[config.mk]
export PLATFORM = ihp-sg13g2
export DESIGN_NAME = mm_drain
export DESIGN_NICKNAME = d
export VERILOG_FILES = /design/src/rtl/mm_drain.sv
export SDC_FILE = /design/constraint.sdc
export NUM_CORES = 1
export LEC_CHECK = 0
export ABC_CLOCK_PERIOD_IN_PS = 5600
export BUFFER_PORTS_ARGS = -buffer_cell sg13g2_buf_2
export CAP_MARGIN = 20
export CORE_ASPECT_RATIO = 1.2
export CORE_UTILIZATION = 55
export CTS_BUF_LIST = sg13g2_buf_4 sg13g2_buf_8
export DETAILED_ROUTE_END_ITERATION = 12
export HOLD_SLACK_MARGIN = 0.02
export PLACE_DENSITY = 0.84
export SYNTH_ARGS = -nofsm -noshare
export SYNTH_HDL_FRONTEND = slang
export SYNTH_SLANG_ARGS = --single-unit
[constraint.sdc]
create_clock -name clk_i -period 5.6 [get_ports clk_i]
set_clock_uncertainty 0.2 [all_clocks]
set_input_delay 1.12 -clock clk_i [delete_from_list [all_inputs] [get_ports clk_i]]
set_output_delay 1.12 -clock clk_i [all_outputs]
set_load 0.005 [all_outputs]
[src/rtl/mm_drain.sv]
// Captures an N*N tile of (exp, acc) results on a rising done level and
// streams it out one element per cycle over a valid/ready handshake.
module mm_drain #(
  parameter int unsigned ACC_WIDTH = 32,
  parameter int unsigned EXP_WIDTH = 5,
  parameter int unsigned N         = 2,
  parameter int unsigned IDX_W     = (N * N > 1) ? $clog2(N * N) : 1
) (
  input  logic                         clk_i,
  input  logic                         rst_i,
  input  logic                         done_i,
  input  logic [N*N*EXP_WIDTH-1:0]     exp_in_i,
  input  logic [N*N*ACC_WIDTH-1:0]     acc_in_i,
  input  logic                         out_ready_i,
  input  logic                         ovf_clr_i,
  output logic                         out_valid_o,
  output logic [EXP_WIDTH-1:0]         out_exp_o,
  output logic [ACC_WIDTH-1:0]         out_acc_o,
  output logic [IDX_W-1:0]             out_idx_o,
  output logic                         out_last_o,
  output logic                         busy_o,
  output logic                         overrun_o
);

  localparam int unsigned NumElem = N * N;
  localparam logic [IDX_W-1:0] LastIdx = IDX_W'(NumElem - 1);

  typedef enum logic [0:0] {StIdle, StStream} state_e;

  state_e               state_q;
  logic                 done_q;
  logic                 overrun_q;
  logic [IDX_W-1:0]     idx_q;
  logic [EXP_WIDTH-1:0] exp_q [NumElem];
  logic [ACC_WIDTH-1:0] acc_q [NumElem];

  logic streaming, rise, xfer, last_xfer, capture, ovf_set;

  always_comb begin
    streaming = (state_q == StStream);
    rise      = done_i & ~done_q;
    xfer      = streaming & out_ready_i;
    last_xfer = xfer & (idx_q == LastIdx);
    // A new tile is only accepted when the storage is free or frees up on this edge.
    capture   = rise & (~streaming | last_xfer);
    ovf_set   = rise & streaming & ~last_xfer;
  end

  always_ff @(posedge clk_i or posedge rst_i) begin
    if (rst_i) begin
      state_q   <= StIdle;
      done_q    <= 1'b1;
      overrun_q <= 1'b0;
      idx_q     <= '0;
      for (int unsigned k = 0; k < NumElem; k++) begin
        exp_q[k] <= '0;
        acc_q[k] <= '0;
      end
    end else begin
      done_q <= done_i;

      if (ovf_set) begin
        overrun_q <= 1'b1;
      end else if (ovf_clr_i) begin
        overrun_q <= 1'b0;
      end

      if (capture) begin
        for (int unsigned k = 0; k < NumElem; k++) begin
          exp_q[k] <= exp_in_i[k*EXP_WIDTH +: EXP_WIDTH];
          acc_q[k] <= acc_in_i[k*ACC_WIDTH +: ACC_WIDTH];
        end
        idx_q   <= '0;
        state_q <= StStream;
      end else if (xfer) begin
        if (idx_q == LastIdx) begin
          state_q <= StIdle;
        end else begin
          idx_q <= idx_q + IDX_W'(1);
        end
      end
    end
  end

  always_comb begin
    out_valid_o = streaming;
    busy_o      = streaming;
    out_exp_o   = streaming ? exp_q[idx_q] : '0;
    out_acc_o   = streaming ? acc_q[idx_q] : '0;
    out_idx_o   = streaming ? idx_q : '0;
    out_last_o  = streaming & (idx_q == LastIdx);
    overrun_o   = overrun_q;
  end

endmodule

== Word-level counts from Yosys, hierarchy flattened ==
Cells that the tools add are included.
W data, S select, Z words.

* Register bits after elaboration: 153
* Bits of input ports: 153
* Output and inout port bits: 43
* Logic and storage cells: 50

* $add $sub $neg: 1
* $lt $le $gt $ge: 1
* Equal/unequal tests: 2
* Mux-type cells: 17
* Bitwise operators: 12
* Reductions and logical operators: 5

{| class="wikitable"
|+ Operator list
! kind !! number
|-
| $mux W32 || 3
|-
| $bmux W32 S2 || 1
|-
| $mux W5 || 3
|-
| $bmux W5 S2 || 1
|-
| $mux W2 || 4
|-
| $and A1 B1 Y1 || 7
|-
| $reduce_bool A2 Y1 || 3
|-
| $mux W1 || 5
|-
| $reduce_and A2 Y1 || 2
|-
| $ge A3 B3 Y1 const B || 1
|-
| $not A1 Y1 || 3
|-
| $not A2 Y3 || 1
|-
| $add A2 B1 Y2 const B || 1
|-
| $eq A2 B2 Y1 const B || 1
|-
| $ne A2 B2 Y1 const B || 1
|-
| $or A1 B1 Y1 || 1
|}

== Logic depth before layout (Yosys ltp) ==
Gate-level depths: netlist of the first run.

* Word-level depth: 6
* Gate-level depth with buffers: 7
* Depth with buffers taken out: 3

== Worst setup path after synthesis of the first run ==
OpenSTA, ideal clock, no wires.

* Path type: register to output
* Start: register idx_q[0]
* End: output port out_acc_o[0]
* Arrival: 0.799 ns
* Slack: 3.481 ns
* Cell stages (with the launch flop): 5
* Path buffers: 2
* Path through: dfrbpq_1 -> buf_8 -> buf_2 -> mux4_1 -> and2_1

* Longest elaborated chain between the ends: 5

{| class="wikitable"
|+ Ends and longest elaborated chain
! what !! line !! RTL
|-
| start, declared || 33 || <nowiki>logic [IDX_W-1:0] idx_q;</nowiki>
|-
| start signal, assigned || 79 || <nowiki>idx_q <= idx_q + IDX_W'(1);</nowiki>
|-
| $not A2 Y3 (not written as such) || 89 || <nowiki>out_acc_o = streaming ? acc_q[idx_q] : '0;</nowiki>
|-
| $bmux W32 S2 || 89 ||
|-
| $mux W32 (not written as such) (2 in series) || 89 ||
|-
| $mux W32 || 89 ||
|-
| end, declared || 18 || <nowiki>output logic [ACC_WIDTH-1:0] out_acc_o,</nowiki>
|}

Every way passes these cells. The select of a mux whose other input is x is not followed.

== Worst setup path in the final report of the first run ==
* Start: register idx_q[0]
* End: output port out_acc_o[4]

The elaborated chain is that of the path after synthesis.

==> results.py, run 1 <==
metrics = {
    "job": {
        "maxCapViolCount": 0,
    },
    "grt": {
        "track_usage": 0.0903,
        "grt_max_degree": 17,
        "first_global_vias": 4927,
        "grt.overflow.total": 0,
        "antenna_found_initial": 0,
        "grt_first_pass_wirelength_um": 36100,
    },
    "floorplan": {
        "dieArea_mm2": 0.0354,
        "tap_cells": 0,
        "die_w_um": 175,
        "fp-row-count": 43,
        "io_pins": 196,
        "start_util": 0.569,
        "die_height_um": 203,
        "coreArea_mm2": 0.0226,
    },
    "detailed_routing": {
        "dr.pass1.iters": 4,
        "routed_via_density": 6.06,
        "routed_wl_um": 23700,
        "drt_first_iter_violations": 157,
        "drcViolationCount": 0,
        "final_antenna_net_count": 0,
        "vias": 4293,
        "routedWlPerCell_um": 33.4,
    },
    "worst_hold_path": {
        "hold_path_class": "flop to flop",
    },
    "final_layout": {
        "mostFrequentLayoutCell": "buf_2",
        "stdcell_count": 709,
        "layout-drive-gt1-share": 0.347,
        "layout_common_cells": "buf_2 (196), dfrbpq_1 (153), mux2_1 (148)",
        "final_nets": 857,
        "nFillCells": 928,
        "area_growth_pct": 20.5,
        "finalInstanceArea_mm2": 0.0155,
        "diodes": 0,
    },
    "timing": {
        "fmax_ghz": 0.303,
        "drv_slew": 0,
        "finalHoldViolCount": 0,
        "hold-worst-slack_ns": 0.114,
        "worst_pin_slew_ns": 0.410,
        "setup_violations": 0,
        "rsz0062_at_grt": "no",
        "maxSlewHeadroom": 0.837,
        "period_minus_slack_ns": 3.31,
        "finalCritPeriodShare": 0.590,
        "tns_ns": 0,
        "setup_slack_ns": 2.29,
        "drv_fanout": 1,
    },
    "synth": {
        "synth_top_cell_by_area": "dfrbpq_1",
        "avgSynthCellArea_um2": 30.2,
        "synth.top_cells.by_area": "dfrbpq_1 (58%), mux2_1 (21%), mux4_1 (11%)",
        "yosysSeqAreaShare": 0.582,
        "ys_types": 18,
        "synth_seq_cells": 153,
        "synthCells": 426,
        "syn_nets": 579,
        "syn-cell-area_mm2": 0.0129,
        "synth_top_area_share": 0.582,
        "ys.warnings.count": 1,
    },
    "clock_tree": {
        "cts_setup_buffers": 0,
        "path_clk_slew_ns": 0.02,
        "cts_buffer_depth": 3,
        "clock_sinks": 153,
        "htreeDepth": 5,
        "clk_latency_ns": 0.29,
        "cts_resized": 0,
        "holdBufCountCts": 0,
        "root_buffer": "buf_8",
        "cts_tree": "built",
        "cts_buffers": 49,
    },
    "place": {
        "io_buffers": 195,
        "placed_area_mm2": 0.0143,
        "dp_cells": 653,
        "place_congestion": 0.568,
        "dp.final_hpwl_um": 18700,
        "place_ws_ns": 2.58,
    },
    "critical_path": {
        "worstPathArrival_ns": 1.99,
        "required_ns": 4.28,
        "cp-end-kind": "primary output",
        "startpoint_type": "flop",
        "worstSetupPathType": "flop to primary output",
        "cp_max_fo": 8,
    },
    "status": {
        "violations": "max-fanout violations",
        "status": "finished, violations left",
    },
    "power": {
        "powerDensity_mw_per_mm2": 300,
        "vdd_ir_drop_max_mv": 3.84,
        "power_leakage_nw": 583,
    },
}
-- power by group --
| group | switching (mW) | internal, mW |
|---|---|---|
| clock network | 0.332 | 0.643 |
| logic | 0.422 | 0.835 |
| registers | 0.200 | 2.22 |
-- worst max-delay path: stages (launching register included) --
cell,delay (ns)
dfrbpq_1,0.33
buf_1,0.27
buf_2,0.27
buf_1,0.33
mux4_1,0.32
and2_1,0.09
buf_2,0.07
-- synthesized netlist by cell type (all sizes together) --
| cell type | instances |
|---|---|
| mux4 | 37 |
| dfrbpq | 153 |
| and2 | 40 |
| nor2 | 1 |
| mux2 | 148 |
| nand3 | 1 |
| nand2b | 1 |
| nor3 | 1 |
| buf | 33 |
| inv | 3 |
| o21ai | 1 |
| nand2 | 3 |
| a21oi | 3 |
| and4 | 1 |
-- path summary, 6_finish.rpt --
path | slack (ns) | to | start | depth (start not counted)
max | 2.29 | out_acc_o[4] | idx_q[0] | 6
min | 0.11 | exp_q[4] | exp_q[4] | 1
max reg2reg | 3.13 | acc_q[45] | idx_q[0] | 8
min reg2reg | 0.11 | exp_q[4] | exp_q[4] | 1
max in group asynchronous | 3.34 | exp_q[18] | rst_i | 6
min in group asynchronous | 1.11 | acc_q[15] | rst_i | 3
-- per-layer routing --
layer | wire [um] | GRT usage | share of wire
Metal3 | 9920 | 0.134 | 0.42
Metal5 | 0 | 0 | 0
Metal2 | 13400 | 0.237 | 0.56
Metal4 | 423 | 0.00177 | 0.018
-- sequential cells by signal (all words and copies together), names as in the netlist --
register	count
acc_q	128
busy_o	1
done_q	1
exp_q	20
idx_q	2
overrun_o	1
-- stage by stage --
step	power [mW]	util
floorplan	3.34	-
global placement	3.64	0.633
detailed placement	3.69	0.633
CTS	4.67	0.686
global route	4.84	0.686
finish	4.65	0.686
-- final cells by class --
type / instances / area [um2] / share of cell area
clock buffers: 49 / 1160 / 0.0745
repair buffers: 260 / 2240 / 0.145
multi-input cells: 237 / 4570 / 0.295
inverters: 3 / 16.3 / 0.00105
clock inverters: 7 / 38.1 / 0.00246
flip-flops and latches: 153 / 7500 / 0.483
-- cell families after synthesis --
logic type / after synthesis / synth area share
buffers and inverters: 36 / 0.0631
muxes: 185 / 0.318
DFF: 153 / 0.582
AOI/OAI and AO/OA: 4 / 0.00324
and+or+nand+nor: 48 / 0.0337
Note: power is estimated with default switching activity, not from simulation.
==> run 2: changes to the inputs <==
==> config.mk (replaced) <==
export PLATFORM = ihp-sg13g2
export DESIGN_NAME = mm_drain
export DESIGN_NICKNAME = d
export VERILOG_FILES = /design/src/rtl/mm_drain.sv
export SDC_FILE = /design/constraint.sdc
export NUM_CORES = 1
export LEC_CHECK = 0
export ABC_CLOCK_PERIOD_IN_PS = 3000
export BUFFER_PORTS_ARGS = -buffer_cell sg13g2_buf_2
export CAP_MARGIN = 20
export CORE_ASPECT_RATIO = 1.2
export CORE_UTILIZATION = 49
export CTS_BUF_LIST = sg13g2_buf_4 sg13g2_buf_8
export DETAILED_ROUTE_END_ITERATION = 12
export HOLD_SLACK_MARGIN = 0.02
export PLACE_DENSITY = 0.79
export SYNTH_ARGS = -nofsm -noshare
export SYNTH_HDL_FRONTEND = slang
export SYNTH_SLANG_ARGS = --single-unit
==> constraint.sdc (replaced) <==
create_clock -name clk_i -period 3 [get_ports clk_i]
set_clock_uncertainty 0.2 [all_clocks]
set_input_delay 0.6 -clock clk_i [delete_from_list [all_inputs] [get_ports clk_i]]
set_output_delay 0.6 -clock clk_i [all_outputs]
set_load 0.005 [all_outputs]
==> run 2 against run 1 <==
Net effect: the flow still finishes with violations (max-fanout violations); global-route usage shrank 0.58 points; sequential power up 87%; design area is 0.42% higher; clock power up 87%; non-clock buffer count increased by 5; register-to-register slack got worse by 2.0 ns; largest power group unchanged.
==> results.py, run 2 (synthesis results as in run 1) <==
metrics = {
    "timing": {
        "drv_fanout": 1,
        "finalCritPeriodShare": 0.778,
        "worst_pin_slew_ns": 0.436,
        "hold-worst-slack_ns": 0.0914,
        "maxSlewHeadroom": 0.826,
        "finalHoldViolCount": 0,
        "period_minus_slack_ns": 2.33,
        "setup_violations": 0,
        "rsz0062_at_grt": "no",
        "fmax_ghz": 0.428,
        "drv_slew": 0,
        "tns_ns": 0,
    },
    "place": {
        "dp_cells": 658,
        "placed_area_mm2": 0.0144,
        "dp.final_hpwl_um": 19600,
        "io_buffers": 195,
        "place_congestion": 0.555,
    },
    "floorplan": {
        "start_util": 0.503,
        "die_w_um": 183,
        "io_pins": 196,
        "tap_cells": 0,
        "die_height_um": 213,
        "dieArea_mm2": 0.0389,
        "coreArea_mm2": 0.0256,
        "fp-row-count": 46,
    },
    "clock_tree": {
        "cts_tree": "built",
        "holdBufCountCts": 0,
        "root_buffer": "buf_8",
        "cts_setup_buffers": 0,
        "cts_resized": 0,
        "path_clk_slew_ns": 0.03,
        "cts_buffer_depth": 3,
        "htreeDepth": 5,
        "clk_latency_ns": 0.30,
        "cts_buffers": 49,
        "clock_sinks": 153,
    },
    "detailed_routing": {
        "routed_via_density": 6.18,
        "drcViolationCount": 0,
        "final_antenna_net_count": 0,
        "routedWlPerCell_um": 34.5,
        "dr.pass1.iters": 4,
        "routed_wl_um": 24600,
        "drt_first_iter_violations": 214,
        "vias": 4415,
    },
    "critical_path": {
        "startpoint_type": "flop",
        "reg2reg_slack_ns": 1.13,
        "worstSetupPathType": "flop to primary output",
        "cp_max_fo": 8,
        "cp-end-kind": "primary output",
        "required_ns": 2.20,
        "worstPathArrival_ns": 1.53,
        "reg2regPathDepth": 6,
    },
    "worst_hold_path": {
        "hold_depth": 2,
        "hold_path_class": "flop to flop",
    },
    "grt": {
        "grt_first_pass_wirelength_um": 36900,
        "grt.overflow.total": 0,
        "track_usage": 0.0845,
        "antenna_found_initial": 0,
        "first_global_vias": 4924,
        "grt_max_degree": 17,
    },
    "final_layout": {
        "finalInstanceArea_mm2": 0.0156,
        "post-route-util": 0.608,
        "area_growth_pct": 21.0,
        "stdcell_count": 714,
        "diodes": 0,
        "largest_register_ffs": 128,
        "nFillCells": 1225,
        "multiInputGateArea_mm2": 0.00457,
        "regMostFlops": "acc_q",
        "final_nets": 862,
        "top_regs": "acc_q (128), exp_q (20), idx_q (2)",
        "layout-drive-gt1-share": 0.354,
        "layout_common_cells": "buf_2 (199), dfrbpq_1 (153), mux2_1 (148)",
        "seq_area_mm2": 0.00750,
        "mostFrequentLayoutCell": "buf_2",
    },
    "status": {
        "violations": "max-fanout violations",
        "status": "finished, violations left",
    },
    "power": {
        "vdd_ir_drop_max_mv": 4.19,
        "powerDensity_mw_per_mm2": 559,
        "power_leakage_nw": 756,
    },
    "job": {
        "maxCapViolCount": 0,
    },
}
## run 2: final cells by class
class / instances / share of cell area
Timing Repair Buffer: 265 / 0.148
Clock buffer: 49 / 0.0742
Clock inverter: 7 / 0.00244
Multi-Input combinational cell: 237 / 0.293
Inverter: 3 / 0.00116
Sequential cell: 153 / 0.481
## run 2: layer usage
| metal | part of all wire | GRT usage | wire (um) | up-vias |
|---|---|---|---|---|
| Metal3 | 0.42 | 0.126 | 10300 | 53 |
| Metal1 | - | - | - | 2287 |
| Metal5 | 0 | 0 | 0 | - |
| Metal4 | 0.013 | 0.000115 | 318 | 0 |
| Metal2 | 0.57 | 0.223 | 14000 | 2075 |
## run 2: metrics by stage
step | total power [mW] | worst slack, ns
4_1_cts | 8.75 | 0.613
3_5_place_dp | 6.91 | 0.827
6_report | 8.70 | 0.665
3_3_place_gp | 6.82 | 0.876
2_1_floorplan | 6.22 | 0.663
5_1_grt | 9.05 | 0.536
## run 2: path summary, 6_finish.rpt
path / start / end
setup / recovery: idx_q[0] / out_acc_o[4]
hold / removal: overrun_o / overrun_o
setup reg to reg: idx_q[0] / acc_q[84]
hold reg to reg: overrun_o / overrun_o
max in group asynchronous: rst_i / acc_q[34]
min in group asynchronous: rst_i / acc_q[92]
## run 2: power breakdown
group | internal [mW] | total [mW] | switching [mW]
registers | 4.14 | 4.52 | 0.381
logic | 1.57 | 2.36 | 0.792
clock network | 1.20 | 1.82 | 0.623
total | 6.91 | 8.70 | 1.80
## run 2: worst max-delay path: stages, from the launching register on
cell and delay, ns:
dfrbpq_1 0.32, buf_1 0.41, mux4_1 0.33, and2_1 0.09, buf_2 0.08
==> run 3: changes to the inputs <==
==> config.mk (replaced) <==
export PLATFORM = ihp-sg13g2
export DESIGN_NAME = mm_drain
export DESIGN_NICKNAME = d
export VERILOG_FILES = /design/src/rtl/mm_drain.sv
export SDC_FILE = /design/constraint.sdc
export NUM_CORES = 1
export LEC_CHECK = 0
export ABC_CLOCK_PERIOD_IN_PS = 2260
export BUFFER_PORTS_ARGS = -buffer_cell sg13g2_buf_2
export CAP_MARGIN = 20
export CORE_ASPECT_RATIO = 1.2
export CORE_UTILIZATION = 55
export CTS_BUF_LIST = sg13g2_buf_4 sg13g2_buf_8
export DETAILED_ROUTE_END_ITERATION = 12
export HOLD_SLACK_MARGIN = 0.02
export PLACE_DENSITY = 0.84
export SYNTH_ARGS = -nofsm -noshare
export SYNTH_HDL_FRONTEND = slang
export SYNTH_SLANG_ARGS = --single-unit
==> constraint.sdc (replaced) <==
create_clock -name clk_i -period 2.26 [get_ports clk_i]
set_clock_uncertainty 0.2 [all_clocks]
set_input_delay 0.452 -clock clk_i [delete_from_list [all_inputs] [get_ports clk_i]]
set_output_delay 0.452 -clock clk_i [all_outputs]
set_load 0.005 [all_outputs]
==> run 3 against run 2 <==
Net effect: the run still ends with max-fanout violations unresolved; non-clock buffer count up 6; register-to-register slack worse by 0.50 ns; setup slack lost 0.54 ns; via count down 0.91%; hold slack got worse by 0.012 ns; clock power increased by 33%; largest cell class unchanged.
==> results.py, run 3 (synthesis results as in run 1) <==
metrics = {
    "status": {
        "status": "finished, violations left",
        "violations": "max-fanout violations",
    },
    "critical_path": {
        "crit_slowest_cell": "mux4_1",
        "reg2regPathDepth": 5,
        "cp_max_fo": 7,
        "worstPathArrival_ns": 1.48,
        "cp-end-kind": "primary output",
        "path_cells": "buf_2 -> buf_1 -> mux4_1 -> and2_1 -> buf_2",
        "required_ns": 1.61,
        "startpoint_type": "flop",
        "crit_buf_inv": 3,
        "cp_top_family": "buffers and inverters",
        "r2r-start": "idx_q[0]",
        "r2r_end": "exp_q[4]",
        "reg2reg_slack_ns": 0.63,
        "critPathMostFrequentCell": "buf_2",
        "cp_slowest_stage_delay_ns": 0.30,
        "worstSetupPathType": "flop to primary output",
    },
    "floorplan": {
        "die_w_um": 175,
        "dieArea_mm2": 0.0354,
        "die_height_um": 203,
        "io_pins": 196,
        "coreArea_mm2": 0.0226,
        "tap_cells": 0,
        "fp-row-count": 43,
        "start_util": 0.569,
    },
    "power": {
        "total_power_mw": 11.6,
        "vdd_ir_drop_max_mv": 6.55,
        "combPwrFrac": 0.273,
        "p_switching_mw": 2.38,
        "power_leakage_nw": 576,
        "powerDensity_mw_per_mm2": 738,
        "clockPowerShare": 0.209,
        "intPower_mw": 9.18,
        "swShare": 0.206,
        "pwr-share-seq": 0.518,
    },
    "detailed_routing": {
        "drcViolationCount": 0,
        "vias": 4375,
        "routed_via_density": 6.08,
        "routed_wl_um": 24200,
        "routedWlPerCell_um": 33.7,
        "drt_first_iter_violations": 175,
        "dr.pass1.iters": 4,
        "final_antenna_net_count": 0,
    },
    "clock_tree": {
        "cts_resized": 0,
        "holdBufCountCts": 0,
        "cts_buffer_depth": 3,
        "path_clk_slew_ns": 0.02,
        "root_buffer": "buf_8",
        "cts_tree": "built",
        "clk_latency_ns": 0.29,
        "clock_sinks": 153,
        "htreeDepth": 5,
        "cts_buffers": 49,
        "cts_setup_buffers": 0,
    },
    "timing": {
        "period_minus_slack_ns": 2.13,
        "finalHoldViolCount": 0,
        "drv_slew": 0,
        "fmax_ghz": 0.469,
        "worst_pin_slew_ns": 0.269,
        "setup_violations": 0,
        "rsz0062_at_grt": "no",
        "tns_ns": 0,
        "finalCritPeriodShare": 0.943,
        "maxSlewHeadroom": 0.893,
        "drv_fanout": 1,
    },
    "grt": {
        "grt_first_pass_wirelength_um": 37000,
        "track_usage": 0.0925,
        "grt.overflow.total": 0,
        "antenna_found_initial": 0,
        "grt_max_degree": 17,
        "first_global_vias": 4919,
    },
    "worst_hold_path": {
        "hold_depth": 2,
        "hold_path_class": "primary input to flop",
        "min_to": "done_q",
        "min_from": "done_i",
    },
    "final_layout": {
        "nFillCells": 935,
        "layout_common_cells": "buf_2 (209), dfrbpq_1 (153), mux2_1 (148)",
        "top_regs": "acc_q (128), exp_q (20), idx_q (2)",
        "regMostFlops": "acc_q",
        "final_nets": 868,
        "diodes": 0,
        "largest_register_ffs": 128,
        "layout-drive-gt1-share": 0.367,
        "area_growth_pct": 21.6,
        "mostFrequentLayoutCell": "buf_2",
    },
    "job": {
        "maxCapViolCount": 0,
    },
    "place": {
        "dp.final_hpwl_um": 19200,
        "place_congestion": 0.564,
        "io_buffers": 195,
    },
}
[run 3: changes by cell type in the layout (fill, tap and decap cells not counted), sizes merged]
cell  change
buf       +6
[run 3: final cells by class]
class | instances | area, um2 | area share
inverters | 3 | 18.1 | 0.00116
multi-input cells | 237 | 4570 | 0.292
repair buffers | 271 | 2380 | 0.152
flip-flops and latches | 153 | 7500 | 0.479
clock inverters | 7 | 38.1 | 0.00243
clock buffers | 49 | 1160 | 0.0738
[run 3: metrics by stage]
step	worst slack, ns	cell area, um2	hold WS (ns)	std cells	utilization
floorplan	0.0708	12900	0.0744	426	-
global placement	0.438	14500	0.108	664	0.639
detailed placement	0.415	14500	0.110	664	0.639
CTS	0.103	15700	0.0693	720	0.692
global route	0.0487	15700	0.0611	720	0.692
finish	0.128	15700	0.0797	720	0.692
[run 3: routing by layer]
layer,routed length (um),share of wire,track usage,vias to the layer above
Metal2,14300,0.59,0.251,2035
Metal4,230,0.0095,0.000886,0
Metal5,0,0,0,-
Metal1,-,-,-,2305
Metal3,9740,0.40,0.132,35
[run 3: how the worst max path moves through the flow]
| stage | startpoint | slack [ns] | to | depth (start not counted) |
|---|---|---|---|---|
| after floorplan | rst_i | 0.07 | acc_q[0] | 1 |
| after CTS | idx_q[0] | 0.10 | out_acc_o[21] | 5 |
| after global routing | idx_q[0] | 0.05 | out_acc_o[21] | 5 |
| final | idx_q[0] | 0.13 | out_acc_o[21] | 5 |
| after global placement | idx_q[1] | 0.44 | out_acc_o[2] | 5 |
| after detailed placement | out_ready_i | 0.41 | acc_q[1] | 6 |
[run 3: power by group through the flow]
stage	clock [mW]	sequential, mW	combinational, mW
after floorplan	0	5.81	2.45
after detailed placement	0	6.03	3.16
after CTS	2.43	6.00	3.19
final	2.42	5.99	3.16
after global placement	0	5.97	3.09
after global routing	2.54	6.09	3.38
